==> config.mk <==
export PLATFORM = asap7
export DESIGN_NAME = cla_seq_controller
export DESIGN_NICKNAME = d
export VERILOG_FILES = /design/src/rtl/cla_seq_controller.sv
export SDC_FILE = /design/constraint.sdc
export NUM_CORES = 1
export LEC_CHECK = 0
export BUFFER_PORTS_ARGS = -buffer_cell BUFx2_ASAP7_75t_R
export CORE_ASPECT_RATIO = 0.9
export CORE_MARGIN = 1
export CORE_UTILIZATION = 56
export CORNER = TC
export CTS_CLUSTER_SIZE = 8
export DETAILED_ROUTE_END_ITERATION = 10
export PLACE_DENSITY = 0.84
export SYNTH_ARGS = -nofsm -noshare
export SYNTH_HDL_FRONTEND = slang
export SYNTH_SLANG_ARGS = --single-unit
==> constraint.sdc <==
# times in ps, capacitances in fF
create_clock -name clk -period 540 [get_ports clk]
set_clock_uncertainty 10 [all_clocks]
set_input_delay 27 -clock clk [delete_from_list [all_inputs] [get_ports clk]]
set_output_delay 27 -clock clk [all_outputs]
set_load 0.5 [all_outputs]
==> src/rtl/cla_seq_controller.sv <==
// Multi-cycle adder sequencer: one CHUNK-bit carry-lookahead slice per cycle,
// LSB slice first, with the inter-slice carry held in a register.
module cla_seq_controller #(
    parameter int WIDTH = 32,
    parameter int CHUNK = 4
) (
    input  logic             clk,
    input  logic             rst_n,
    input  logic             start,
    input  logic [WIDTH-1:0] a,
    input  logic [WIDTH-1:0] b,
    input  logic             cin,
    output logic             ready,
    output logic             busy,
    output logic             done,
    output logic [WIDTH-1:0] sum,
    output logic             cout,
    output logic             ovf
);

    localparam int NSLICE = WIDTH / CHUNK;
    localparam int CW     = (NSLICE > 1) ? $clog2(NSLICE) : 1;
    localparam logic [CW-1:0] LAST = CW'(NSLICE - 1);

    typedef enum logic [1:0] {IDLE, RUN, FIN} state_t;

    state_t           state_q;
    logic [WIDTH-1:0] a_q, b_q, sum_q;
    logic [CW-1:0]    cnt_q;
    logic             carry_q, cout_q, ovf_q;
    logic             ready_q, busy_q, done_q;

    logic [CHUNK-1:0] slice_a, slice_b, slice_p, slice_g, slice_sum_d;
    logic [CHUNK:0]   slice_c;
    logic             slice_cout_d, slice_cmsb_d;
    int               base;

    // Flattened lookahead: every carry is a sum of products of p/g and c0,
    // so no carry depends on a neighbouring carry.
    function automatic logic [CHUNK:0] lookahead(input logic [CHUNK-1:0] p,
                                                 input logic [CHUNK-1:0] g,
                                                 input logic             c0);
        logic [CHUNK:0] c;
        logic           term;
        c    = '0;
        c[0] = c0;
        for (int i = 0; i < CHUNK; i++) begin
            term = c0;
            for (int k = 0; k <= i; k++) term = term & p[k];
            c[i+1] = term;
            for (int j = 0; j <= i; j++) begin
                term = g[j];
                for (int k = j + 1; k <= i; k++) term = term & p[k];
                c[i+1] = c[i+1] | term;
            end
        end
        return c;
    endfunction

    always_comb begin
        base         = int'(cnt_q) * CHUNK;
        slice_a      = a_q[base +: CHUNK];
        slice_b      = b_q[base +: CHUNK];
        slice_p      = slice_a ^ slice_b;
        slice_g      = slice_a & slice_b;
        slice_c      = lookahead(slice_p, slice_g, carry_q);
        slice_sum_d  = slice_p ^ slice_c[CHUNK-1:0];
        slice_cout_d = slice_c[CHUNK];
        slice_cmsb_d = slice_c[CHUNK-1];
    end

    always_ff @(posedge clk) begin
        if (!rst_n) begin
            state_q <= IDLE;
            a_q     <= '0;
            b_q     <= '0;
            sum_q   <= '0;
            cnt_q   <= '0;
            carry_q <= 1'b0;
            cout_q  <= 1'b0;
            ovf_q   <= 1'b0;
            ready_q <= 1'b1;
            busy_q  <= 1'b0;
            done_q  <= 1'b0;
        end else if ((state_q == IDLE || state_q == FIN) && start) begin
            a_q     <= a;
            b_q     <= b;
            carry_q <= cin;
            sum_q   <= '0;
            cout_q  <= 1'b0;
            ovf_q   <= 1'b0;
            cnt_q   <= '0;
            state_q <= RUN;
            ready_q <= 1'b0;
            busy_q  <= 1'b1;
            done_q  <= 1'b0;
        end else begin
            case (state_q)
                RUN: begin
                    sum_q[base +: CHUNK] <= slice_sum_d;
                    carry_q <= slice_cout_d;
                    cnt_q   <= cnt_q + 1'b1;
                    if (cnt_q == LAST) begin
                        cout_q  <= slice_cout_d;
                        ovf_q   <= slice_cmsb_d ^ slice_cout_d;
                        state_q <= FIN;
                        ready_q <= 1'b1;
                        busy_q  <= 1'b0;
                        done_q  <= 1'b1;
                    end
                end
                FIN: begin
                    state_q <= IDLE;
                    done_q  <= 1'b0;
                end
                default: begin
                    state_q <= IDLE;
                    ready_q <= 1'b1;
                    busy_q  <= 1'b0;
                    done_q  <= 1'b0;
                end
            endcase
        end
    end

    assign ready = ready_q;
    assign busy  = busy_q;
    assign done  = done_q;
    assign sum   = sum_q;
    assign cout  = cout_q;
    assign ovf   = ovf_q;

endmodule

Word-level counts from Yosys, hierarchy flattened
Cells that the tools add are included.
{ "totals": {"out_inout_bits": 37, "wordCells": 68, "inputBits": 68, "regBits": 106} }
{ "classes": {"n_eq_ne": 5, "n_reduce_logical": 8, "n_shift": 4, "mux": 12, "bitwise": 26, "n_addsub": 2} }
{ "op_table": {"columns": ["op", "count"], "rows": [
  ["32-bit by 6-bit variable part select with 4-bit output", 2],
  ["5-bit negator with 33-bit output", 1],
  ["4-bit by 33-bit variable shift with 32-bit output, first input constant", 1],
  ["4-bit by 33-bit variable part select with 32-bit output", 1],
  ["32-bit bitwise mux", 1],
  ["1-bit AND", 10],
  ["1-bit OR", 10],
  ["1-bit two-way mux", 9],
  ["4-bit XOR", 2],
  ["4-bit AND", 1],
  ["1-bit case mux with 2 select lines", 2],
  ["2-bit AND reduction", 2],
  ["3-bit by 1-bit adder with 3-bit output, second input constant", 1],
  ["3-bit == test, second input constant", 1],
  ["3-bit inequality test, second input constant", 1],
  ["3-bit OR reduction", 1],
  ["2-bit by 1-bit == test with 1-bit output, second input constant", 1],
  ["2-bit == test, second input constant", 1],
  ["2-bit zero test", 1],
  ["2-bit by 1-bit inequality test with 1-bit output, second input constant", 1],
  ["1-bit inverter", 2],
  ["2-bit nonzero test", 1],
  ["2-bit OR reduction", 1],
  ["1-bit logical AND", 1],
  ["other kinds (2)", 2]
]} }

Longest topological paths before layout
Gate-level depths: netlist (run 1).
{ "depth": {"word_depth": 12, "mapped_depth": 15, "ltp_nobuf": 13} }

Worst setup path after synthesis (run 1)
No wires, ideal clock.
{ "synth_timing": {"kind": "register to register", "from": "register cnt_q[1]", "to": "register sum_q[31], in the netlist sum[31]", "stages_incl_launch_ff": 14, "t_required_ps": 509.8, "t_arrival_ps": 453.1, "period_less_slack_ps": 483.3, "setup_ps": 20.2, "path_slack_ps": 56.7, "n_path_buf": 3, "path_cell_list": "DFFHQNx1 -> BUFx12f -> BUFx6f -> BUFx2 -> NAND2x1 -> OA21x2 -> AOI21x1 -> MAJx2 -> MAJx2 -> FAx1 -> INVx1 -> FAx1 -> INVx1 -> OA211x2"} }
{ "synth_between": {"elab_chain_len": 11, "word_cells_on_any_way": 21, "cone_classes": "add/sub: 1; shift: 4; mux: 1; bitwise: 15"} }
{ "synth_lines": {"columns": ["item", "line", "text"], "rows": [
  ["from (decl)", "29", "logic [CW-1:0] cnt_q;"],
  ["from (signal assigned)", "102", "cnt_q <= cnt_q + 1'b1;"],
  ["32-bit by 6-bit variable part select with 4-bit output, on equally long branches", "62, 63", null],
  ["4-bit XOR", "64", "slice_p = slice_a ^ slice_b;"],
  ["1-bit AND (3 in series)", "49", "for (int k = 0; k <= i; k++) term = term & p[k];"],
  ["1-bit OR (3 in series)", "54", "c[i+1] = c[i+1] | term;"],
  ["4-bit XOR", "67", "slice_sum_d = slice_p ^ slice_c[CHUNK-1:0];"],
  ["4-bit by 33-bit variable part select with 32-bit output", "100", "sum_q[base +: CHUNK] <= slice_sum_d;"],
  ["32-bit bitwise mux *", "100", null],
  ["to (signal, indexed assignment)", "100", null],
  ["to (decl)", "28", "logic [WIDTH-1:0] a_q, b_q, sum_q;"]
]} }
Every way passes the cells marked *; elsewhere a longest branch is shown, timed or not.
A chain may end at the register's enable or synchronous reset.

Worst setup path in the final report (run 1)
{ "layout_timing": {"from": "register cnt_q[0]", "to": "register sum_q[7], in the netlist sum[7]"} }
The elaborated chain is that of the path after synthesis.

==> reports/metrics.yaml, run 1 <==
logic_synthesis:
  syn-cell-area_um2: 72.6
  yosysMostFrequentCell: "DFFHQNx1"
  synthArstFlopShare_pct: 0
  synth_top_area_share_pct: 42.6
  synth-xor-area-share_pct: 0.221
  synthTopCellsByArea: "DFFHQNx1, OA211x2, NAND2x1"
  syn_area_per_cell_um2: 0.132
  synth-simple-area-share_pct: 20.4
  synth_comb_area_leader: "compound AO/OA/AOI/OAI gates"
  synth_compound_area_share_pct: 27.4
  yosys_warnings: 1
  syn-num-nets: 619
  synth_top_flop_cell: "DFFHQNx1"
  synth_fa_ha_area_share_pct: 1.21
  netlist_instances: 548
  ys_ff_latch: 106
  netlist_top_cells_count: "DFFHQNx1, OA211x2, NAND2x1"
  synth.distinct_cells: 34
  synth_area_leader_cell: "DFFHQNx1"
  yosysSeqAreaShare_pct: 42.6
clocking:
  cts-buffers-inserted: 9
  root_buffer: "BUFx4"
  clockBufferDepth: 2
  clk_pin_slew_worst_paths_ps: 31
  cts_tree: "built"
  clkLatencyLatePin_ps: 68
  cts-htree-levels: 3
  cts.repair.resized: 0
  clock-sinks: 106
worst_setup_path:
  r2r-start: "cnt_q[0]"
  critical_path.top_delay_family: "adder cells"
  reg2reg_slack_ps: 44
  path_cells: "INVx1, OA211x2, OR4x1, AND2x2, MAJx2, FAx1, INVx1, FAx1, BUFx3, NAND2x1, OA211x2"
  cp.arrival_ps: 541
  slowest_delay_ps: 64
  crit_path_start_kind: "register"
  worstSetupPathType: "register to register"
  critPathLaunch: "cnt_q[0]"
  cp_slowest_cell: "DFFHQNx1"
  r2r_cells: 11
  path_buf_inv: 3
  r2r_end: "sum[7]"
  required_ps: 585
  cp-end-kind: "register"
  worst-path-max-fanout: 13
power_and_ir_drop:
  power_density_mw_per_mm2: 5520
  p_int_mw: 0.363
  swShare_pct: 27.7
  ir_drop_mv: 2.39
  combPwrFrac_pct: 21.1
  sequentialPowerShare_pct: 51.2
  pwr-share-clk_pct: 27.7
  power_leakage_nw: 82.7
  p_sw_mw: 0.139
global_routing:
  grt_pass1_wl_um: 2570
  grt_pass1_vias: 5607
  grt_max_degree: 90
  grt_use_total_pct: 11.1
  grt-ovfl-total: 0
cells_and_area:
  antenna_cells: 0
  seq_area_um2: 30.9
  fill_cells: 583
  drive_gt1_share_pct: 56.4
  layout.nets: 829
  multi_input_area_um2: 35.8
  syn2layout_area_growth_pct: 25.5
timing:
  slew_violations: 0
  min_period_ps: 496
  worst_hold_slack_ps: 10.2
  rsz0062_at_grt: "no"
  post-route-period-util_pct: 91.8
  max_freq_ghz: 2.02
  slew_headroom_pct: 21.4
  finalHoldViolCount: 0
  finalSetupViolCount: 0
  finalSetupTns_ps: 0
  tightest_slew_ps: 252
hold_path:
  whs_path_depth: 4
  worstHoldPathType: "primary input to register"
  holdPathEnd: "b_q[1]"
  worstHoldStart: "b[1]"
floorplan:
  die_w_um: 14.0
  initial_utilization_pct: 57.7
  io_pins: 105
  core_um2: 126
  rows: 39
  dieHeight_um: 12.8
  die_area_um2: 179
route:
  drt_iter0_markers: 179
  via_per_inst: 6.97
  vias: 5863
  route.m4.wl_um: 155
  route.m3.wl_um: 811
  dr.pass1.iters: 4
  ant_nets: 0
  routed_wl_um: 1600
  wl_m2_um: 561
  post_drt_wl_per_cell_um: 1.90
  drc: 0
run_status:
  status: "complete, no violations"
placed_design:
  port_buffers: 104
  post-dp-hpwl_um: 1040
  gp_congestion: 0.585
job:
  maxCapViolations: 0
## registers in the layout, summed over array words and instances, names as in the netlist
register	count
a_q	32
done	1
busy	1
b_q	32
ready	1
cout	1
carry_q	1
cnt_q	3
sum	32
ovf	1
state_q	1
## power by group through the flow
| stage | combinational [mW] | sequential (mW) | clock (mW) |
|---|---|---|---|
| final | 0.106 | 0.257 | 0.139 |
| after global routing | 0.111 | 0.258 | 0.146 |
| after CTS | 0.103 | 0.257 | 0.139 |
| after detailed placement | 0.0878 | 0.267 | 0 |
| after global placement | 0.0867 | 0.267 | 0 |
| after floorplan | 0.0718 | 0.265 | 0 |
## cell usage in the layout, fill, tap and decap left out, types with 6 or more instances in the layout
master	synthesis	final
BUFx2	36	230
DFFHQNx1	106	106
OA211x2	103	103
NAND2x1	89	89
INVx1	52	52
AO21x1	31	31
AND2x2	28	28
OA21x2	14	14
AND3x1	13	13
OR2x2	11	11
BUFx3	2	10
BUFx4	0	9
OR3x1	8	8
NOR2x1	6	6
AND4x1	6	6
## final cells by class
class,count,share of cell area (%)
Tap cell,78,2.50
Sequential cell,106,33.9
Clock buffer,12,1.74
Clock inverter,4,0.400
Timing Repair Buffer,241,19.5
Multi-Input combinational cell,346,39.3
Inverter,54,2.63
## worst min-delay path: cells and delay by family
kind | cells | cell delay [ps]
AO/OA/AOI/OAI | 1 | 30
buffers and inverters | 3 | 48
## routing by layer
layer	GRT usage [%]	share of wire, %
M7	0	0
M6	0	0
M5	4.13	4.3
M4	3.32	9.7
M3	23.4	51
M2	23.2	35
## stage by stage
step / area, um2 / utilization (%) / instances / setup WS [ps] / power, mW
final: 91.1 / 72.5 / 841 / 44.5 / 0.503
after global routing: 91.1 / 72.5 / 841 / 30.4 / 0.515
after CTS: 91.0 / 72.4 / 840 / 11.1 / 0.500
after detailed placement: 79.9 / 63.5 / 698 / 13.1 / 0.355
after global placement: 79.9 / 63.5 / 698 / 23.2 / 0.354
after floorplan: 72.6 / - / 548 / 56.7 / 0.337
## cells by family after synthesis
family | Yosys count
compound gates | 174
fa+ha+maj | 5
flops | 106
simple gates | 166
xor+xnor | 1
buf+inv | 96
## timing repair
item / in CTS / in global routing
setup buffers: 0 / 1
hold buffers: 126 / 0
hold endpoints to repair: 67 / 0
setup endpoints to repair: 0 / 6
## worst max-delay path by stage
| stage | end | cells after the start |
|---|---|---|
| after floorplan | sum[31] | 13 |
| after global placement | sum[19] | 10 |
| after detailed placement | sum[31] | 10 |
| after CTS | sum[23] | 10 |
| after global routing | sum[7] | 11 |
| final | sum[7] | 11 |
(Power assumes the default switching activity.)
==> run 2, diff against run 1 <==
Settings changed: CORE_UTILIZATION 56 to 40, PLACE_DENSITY 0.84 to 0.65.
==> run 2 against run 1 <==
Against the previous run: final cell count grew 1.7%; maximum frequency shrank 2.7%; worst hold slack worse by 0.42 ps; critical path type unchanged; highest routed layer unchanged.
==> reports/metrics.yaml, run 2 (synthesized netlist as in run 1, its figures left out) <==
power_and_ir_drop:
  power_leakage_nw: 82.2  # -0.57%
  pwr-share-clk_pct: 25.6  # -2.1 points
  ir_drop_mv: 1.55  # -35%
  power_density_mw_per_mm2: 5350  # -3.1%
  p_int_mw: 0.353  # -2.8%
  sequentialPowerShare_pct: 52.8  # +1.6 points
  swShare_pct: 27.6  # -0.11 points
  p_sw_mw: 0.135  # -3.3%
  combPwrFrac_pct: 21.6  # +0.5 points
cells_and_area:
  fill_cells: 906  # +55%
  syn2layout_area_growth_pct: 25.7
  drive_gt1_share_pct: 56.2  # -0.11 points
  final_common_cell: "BUFx2"
  most-common-layout-cells: "BUFx2, DFFHQNx1, OA211x2"
  antenna_cells: 0  # unchanged
  final_core_util_pct: 50.8  # -22 points
  fin_cells: 855  # +1.7%
  layout.nets: 828  # -0.12%
  design_area_um2: 91.2  # +0.16%
hold_path:
  worstHoldPathType: "primary input to register"
  worstHoldStart: "a[1]"
route:
  routed_wl_um: 1590  # -0.38%
  wl_m2_um: 665  # +19%
  ant_nets: 0  # unchanged
  dr.pass1.iters: 4  # unchanged
  post_drt_wl_per_cell_um: 1.86  # -2.0%
  vias: 5684  # -3.1%
  route.m4.wl_um: 119  # -23%
  via_per_inst: 6.65  # -4.6%
  drt_iter0_markers: 183  # +2.2%
  route.m3.wl_um: 748  # -7.8%
  drc: 0  # unchanged
clocking:
  root_buffer: "BUFx4"
  cts.repair.resized: 0  # unchanged
  cts-htree-levels: 3  # unchanged
  clockBufferDepth: 2  # unchanged
  clock-sinks: 106  # unchanged
  cts-buffers-inserted: 9  # unchanged
  clkLatencyLatePin_ps: 68  # about the same
  cts_tree: "built"
  clk_pin_slew_worst_paths_ps: 31  # about the same
global_routing:
  grt_max_degree: 89  # -1.1%
  grt_pass1_vias: 5286  # -5.7%
  grt_use_total_pct: 8.16  # -2.9 points
  grt-ovfl-total: 0  # unchanged
  grt_pass1_wl_um: 2510  # -2.5%
floorplan:
  io_pins: 105  # unchanged
  initial_utilization_pct: 40.4  # -17 points
  die_area_um2: 239  # +34%
  die_w_um: 16.2  # +16%
  core_um2: 180  # +43%
  rows: 47  # +21%
  dieHeight_um: 14.8  # +15%
placed_design:
  post-dp-hpwl_um: 1150  # +11%
  gp_congestion: 0.568  # -2.9%
  port_buffers: 104  # unchanged
  placed_cells: 713  # +2.1%
  dpl-instance-area_um2: 80.3  # +0.55%
timing:
  worst_hold_slack_ps: 9.76  # -0.417 ps
  tightest_slew_ps: 259  # +7.56 ps
  post-route-period-util_pct: 94.3  # +2.5 points
  slew_violations: 0  # unchanged
  finalHoldViolCount: 0  # unchanged
  finalSetupTns_ps: 0  # unchanged
  max_freq_ghz: 1.96  # -2.7%
  rsz0062_at_grt: "no"
  min_period_ps: 509  # +13.6 ps
  slew_headroom_pct: 19.0  # -2.4 points
  finalSetupViolCount: 0  # unchanged
worst_setup_path:
  cp.arrival_ps: 554  # +13 ps
  r2r-start: "cnt_q[1]"
  reg2reg_slack_ps: 31  # -14 ps
  cp-end-kind: "register"
  worstSetupPathType: "register to register"
  critPathLaunch: "cnt_q[1]"
  required_ps: 585  # about the same
  crit_path_start_kind: "register"
  worst-path-max-fanout: 11  # -2
run_status:
  status: "complete, no violations"
job:
  maxCapViolations: 0  # unchanged
[run 2: cell count changes in the layout (fill, tap and decap cells not counted), sizes merged]
cell	delta
INV	-2
[run 2: worst paths after layout]
kind	end	cells after the start
min	a_q[1]	4
max reg2reg	sum[23]	11
min reg2reg	ready	2
max	sum[23]	11
[run 2: through the flow]
step	worst slack (ps)	power, mW
2_1_floorplan	56.7	0.337
3_3_place_gp	-4.37	0.355
3_5_place_dp	-11.3	0.356
4_1_cts	34.4	0.489
5_1_grt	8.43	0.502
6_report	30.9	0.488
[run 2: repair_timing]
| item | CTS | global route |
|---|---|---|
| setup buffers | 1 | 0 |
| endpoints found under the setup margin | 6 | 0 |
| hold endpoints to repair | 64 | 4 |
| hold buffers | 123 | 3 |
[run 2: power groups by stage]
stage	clock, mW	sequential [mW]	combinational (mW)
after floorplan	0	0.265	0.0718
after global placement	0	0.268	0.0877
after detailed placement	0	0.267	0.0887
after CTS	0.126	0.258	0.105
after global routing	0.133	0.258	0.110
final	0.125	0.258	0.105
[run 2: worst max-delay path: stages (launching register included)]
cell and delay [ps]:
DFFHQNx1 91, NAND2x1 68, NOR2x1 21, OR4x1 55, AND2x2 37, MAJx2 32, FAx1 30, INVx1 20
FAx1 51, BUFx3 26, INVx1 21, OA211x2 33
[run 2: routing by layer]
metal,vias to the layer above,GRT usage (%),share of wire [%]
M1,2306,-,-
M4,68,2.64,7.5
M6,0,0,0
M5,0,2.53,3.6
M7,-,0,0
M3,299,15.7,47
M2,3011,19.0,42
[run 2: area by class of cell]
| cell class | count | area [um2] | area share [%] |
|---|---|---|---|
| clock inverter | 2 | 0.233 | 0.256 |
| sequential | 106 | 30.9 | 33.9 |
| multi-input combinational | 346 | 35.8 | 39.2 |
| clock buffer | 13 | 1.43 | 1.57 |
| inverter | 54 | 2.39 | 2.62 |
| timing repair buffer | 240 | 17.8 | 19.5 |
| tap | 94 | 2.74 | 3.00 |
==> run 3, diff against run 2 <==
Settings changed: CORE_MARGIN 1 to 1.5, PLACE_DENSITY 0.65 to unset, PLACE_DENSITY_LB_ADDON set to 0.3.
Clock period 540 ps to 500 ps, I/O delays scaled along.
==> run 3 against run 2 <==
Against the previous run: sequential share of layout area down 0.48 points; count of clock-buffer cells in the layout decreased by 1; first-iteration DRC count down 18%; die area is 13% higher; cell area up 1.4%.
==> reports/metrics.yaml, run 3 (synthesized netlist as in run 1, its figures left out) <==
run_status:
  status: "complete, no violations"
placed_design:
  placed_cells: 719  # +0.84%
  post-dp-hpwl_um: 1230  # +6.7%
  port_buffers: 104  # unchanged
  dpl-instance-area_um2: 80.9  # +0.73%
  gp_congestion: 0.541  # -4.6%
floorplan:
  dieHeight_um: 15.8  # +6.8%
  die_w_um: 17.2  # +6.2%
  core_um2: 176  # -2.1%
  rows: 46  # -2.1%
  initial_utilization_pct: 41.3  # +0.88 points
  die_area_um2: 271  # +13%
  io_pins: 105  # unchanged
global_routing:
  grt_use_total_pct: 7.59  # -0.58 points
  grt_pass1_vias: 5425  # +2.6%
  grt_pass1_wl_um: 2680  # +6.9%
  grt-ovfl-total: 0  # unchanged
  grt_max_degree: 69  # -22%
timing:
  worst_hold_slack_ps: 6.17  # -3.59 ps
  tightest_slew_ps: 133  # -126 ps
  finalHoldViolCount: 0  # unchanged
  min_period_ps: 484  # -25.6 ps
  post-route-period-util_pct: 96.7  # +2.4 points
  max_freq_ghz: 2.07  # +5.3%
  finalSetupViolCount: 0  # unchanged
  rsz0062_at_grt: "no"
  finalSetupTns_ps: 0  # unchanged
  slew_violations: 0  # unchanged
  slew_headroom_pct: 58.3  # +39 points
route:
  route.m4.wl_um: 136  # +14%
  routed_wl_um: 1710  # +7.2%
  dr.pass1.iters: 4  # unchanged
  vias: 5799  # +2.0%
  route.m3.wl_um: 806  # +7.8%
  post_drt_wl_per_cell_um: 1.97  # +6.0%
  drt_iter0_markers: 150  # -18%
  via_per_inst: 6.71  # +0.96%
  drc: 0  # unchanged
  ant_nets: 0  # unchanged
  wl_m2_um: 701  # +5.4%
cells_and_area:
  final_core_util_pct: 52.7  # +1.9 points
  syn2layout_area_growth_pct: 27.5
  drive_gt1_share_pct: 57.0  # +0.75 points
  layout.nets: 838  # +1.2%
  design_area_um2: 92.5  # +1.4%
  final_common_cell: "BUFx2"
  antenna_cells: 0  # unchanged
  most-common-layout-cells: "BUFx2, DFFHQNx1, OA211x2"
  fin_cells: 864  # +1.1%
job:
  maxCapViolations: 0  # unchanged
clocking:
  clk_pin_slew_worst_paths_ps: 32  # about the same
  cts-htree-levels: 3  # unchanged
  cts-buffers-inserted: 9  # unchanged
  clockBufferDepth: 2  # unchanged
  clkLatencyLatePin_ps: 70  # +2 ps
  root_buffer: "BUFx4"
  cts_tree: "built"
  clock-sinks: 106  # unchanged
worst_setup_path:
  critPathLaunch: "cnt_q[1]"
  cp-end-kind: "register"
  crit_path_start_kind: "register"
  worstSetupPathType: "register to register"
  r2r-start: "cnt_q[1]"
  worst-path-max-fanout: 17  # +6
  cp.arrival_ps: 530  # -24 ps
  required_ps: 546  # -39 ps
hold_path:
  worstHoldPathType: "primary input to register"
  worstHoldStart: "b[6]"
power_and_ir_drop:
  ir_drop_mv: 2.09  # +34%
  power_leakage_nw: 84.5  # +2.8%
  power_density_mw_per_mm2: 6040  # +13%
-- run 3: final timing paths --
| check | endpoint | depth (start not counted) | slack, ps |
|---|---|---|---|
| setup / recovery | sum[11] | 13 | 16 |
| hold / removal | b_q[6] | 4 | 6 |
| setup reg to reg | sum[11] | 13 | 16 |
| hold reg to reg | ready | 2 | 56 |
-- run 3: critical path, cell delays in order, from the launching register on --
cell      delay [ps]
DFFHQNx1          71
BUFx3             42
OR2x2             36
OA211x2           31
AOI22x1           18
MAJx2             35
MAJx2             30
FAx1              31
INVx1             21
FAx1              56
BUFx3             27
BUFx3             20
NAND2x1           11
OA211x2           28
-- run 3: per-layer routing --
metal / vias up / part of all wire, % / global-route usage (%)
M5: 0 / 3.6 / 2.29
M2: 3097 / 41 / 17.2
M4: 56 / 8.0 / 2.52
M3: 319 / 47 / 14.9
M7: - / 0 / 0
M1: 2327 / - / -
M6: 0 / 0 / 0
-- run 3: layout make-up --
cell class	count	area [um2]
flip-flops and latches	106	30.9
clock inverters	4	0.452
well taps	92	2.68
clock buffers	12	1.76
repair buffers	250	18.6
fillers	883	83.2
inverters	54	2.41
multi-input cells	346	35.8
-- run 3: per-stage QoR --
step,setup WS [ps],total power [mW]
floorplan,16.7,0.364
global placement,-11.0,0.384
detailed placement,-22.9,0.385
CTS,14.0,0.561
global route,3.05,0.573
finish,16.5,0.559
-- run 3: repair_timing --
item / in CTS / in global routing
gates resized for setup: 0 / 1
gates cloned: 0 / 0
endpoints found under the setup margin: 8 / 8
hold endpoints to repair: 68 / 0
hold buffers: 127 / 0
pin swaps: 1 / 0
setup buffers: 2 / 0
-- run 3: power by group --
part           switching, mW  leakage, nW  internal (mW)  total, mW
Sequential            0.0110         23.7          0.267      0.278
Combinational         0.0538         57.8         0.0621      0.116
Clock                 0.0902         2.99         0.0748      0.165
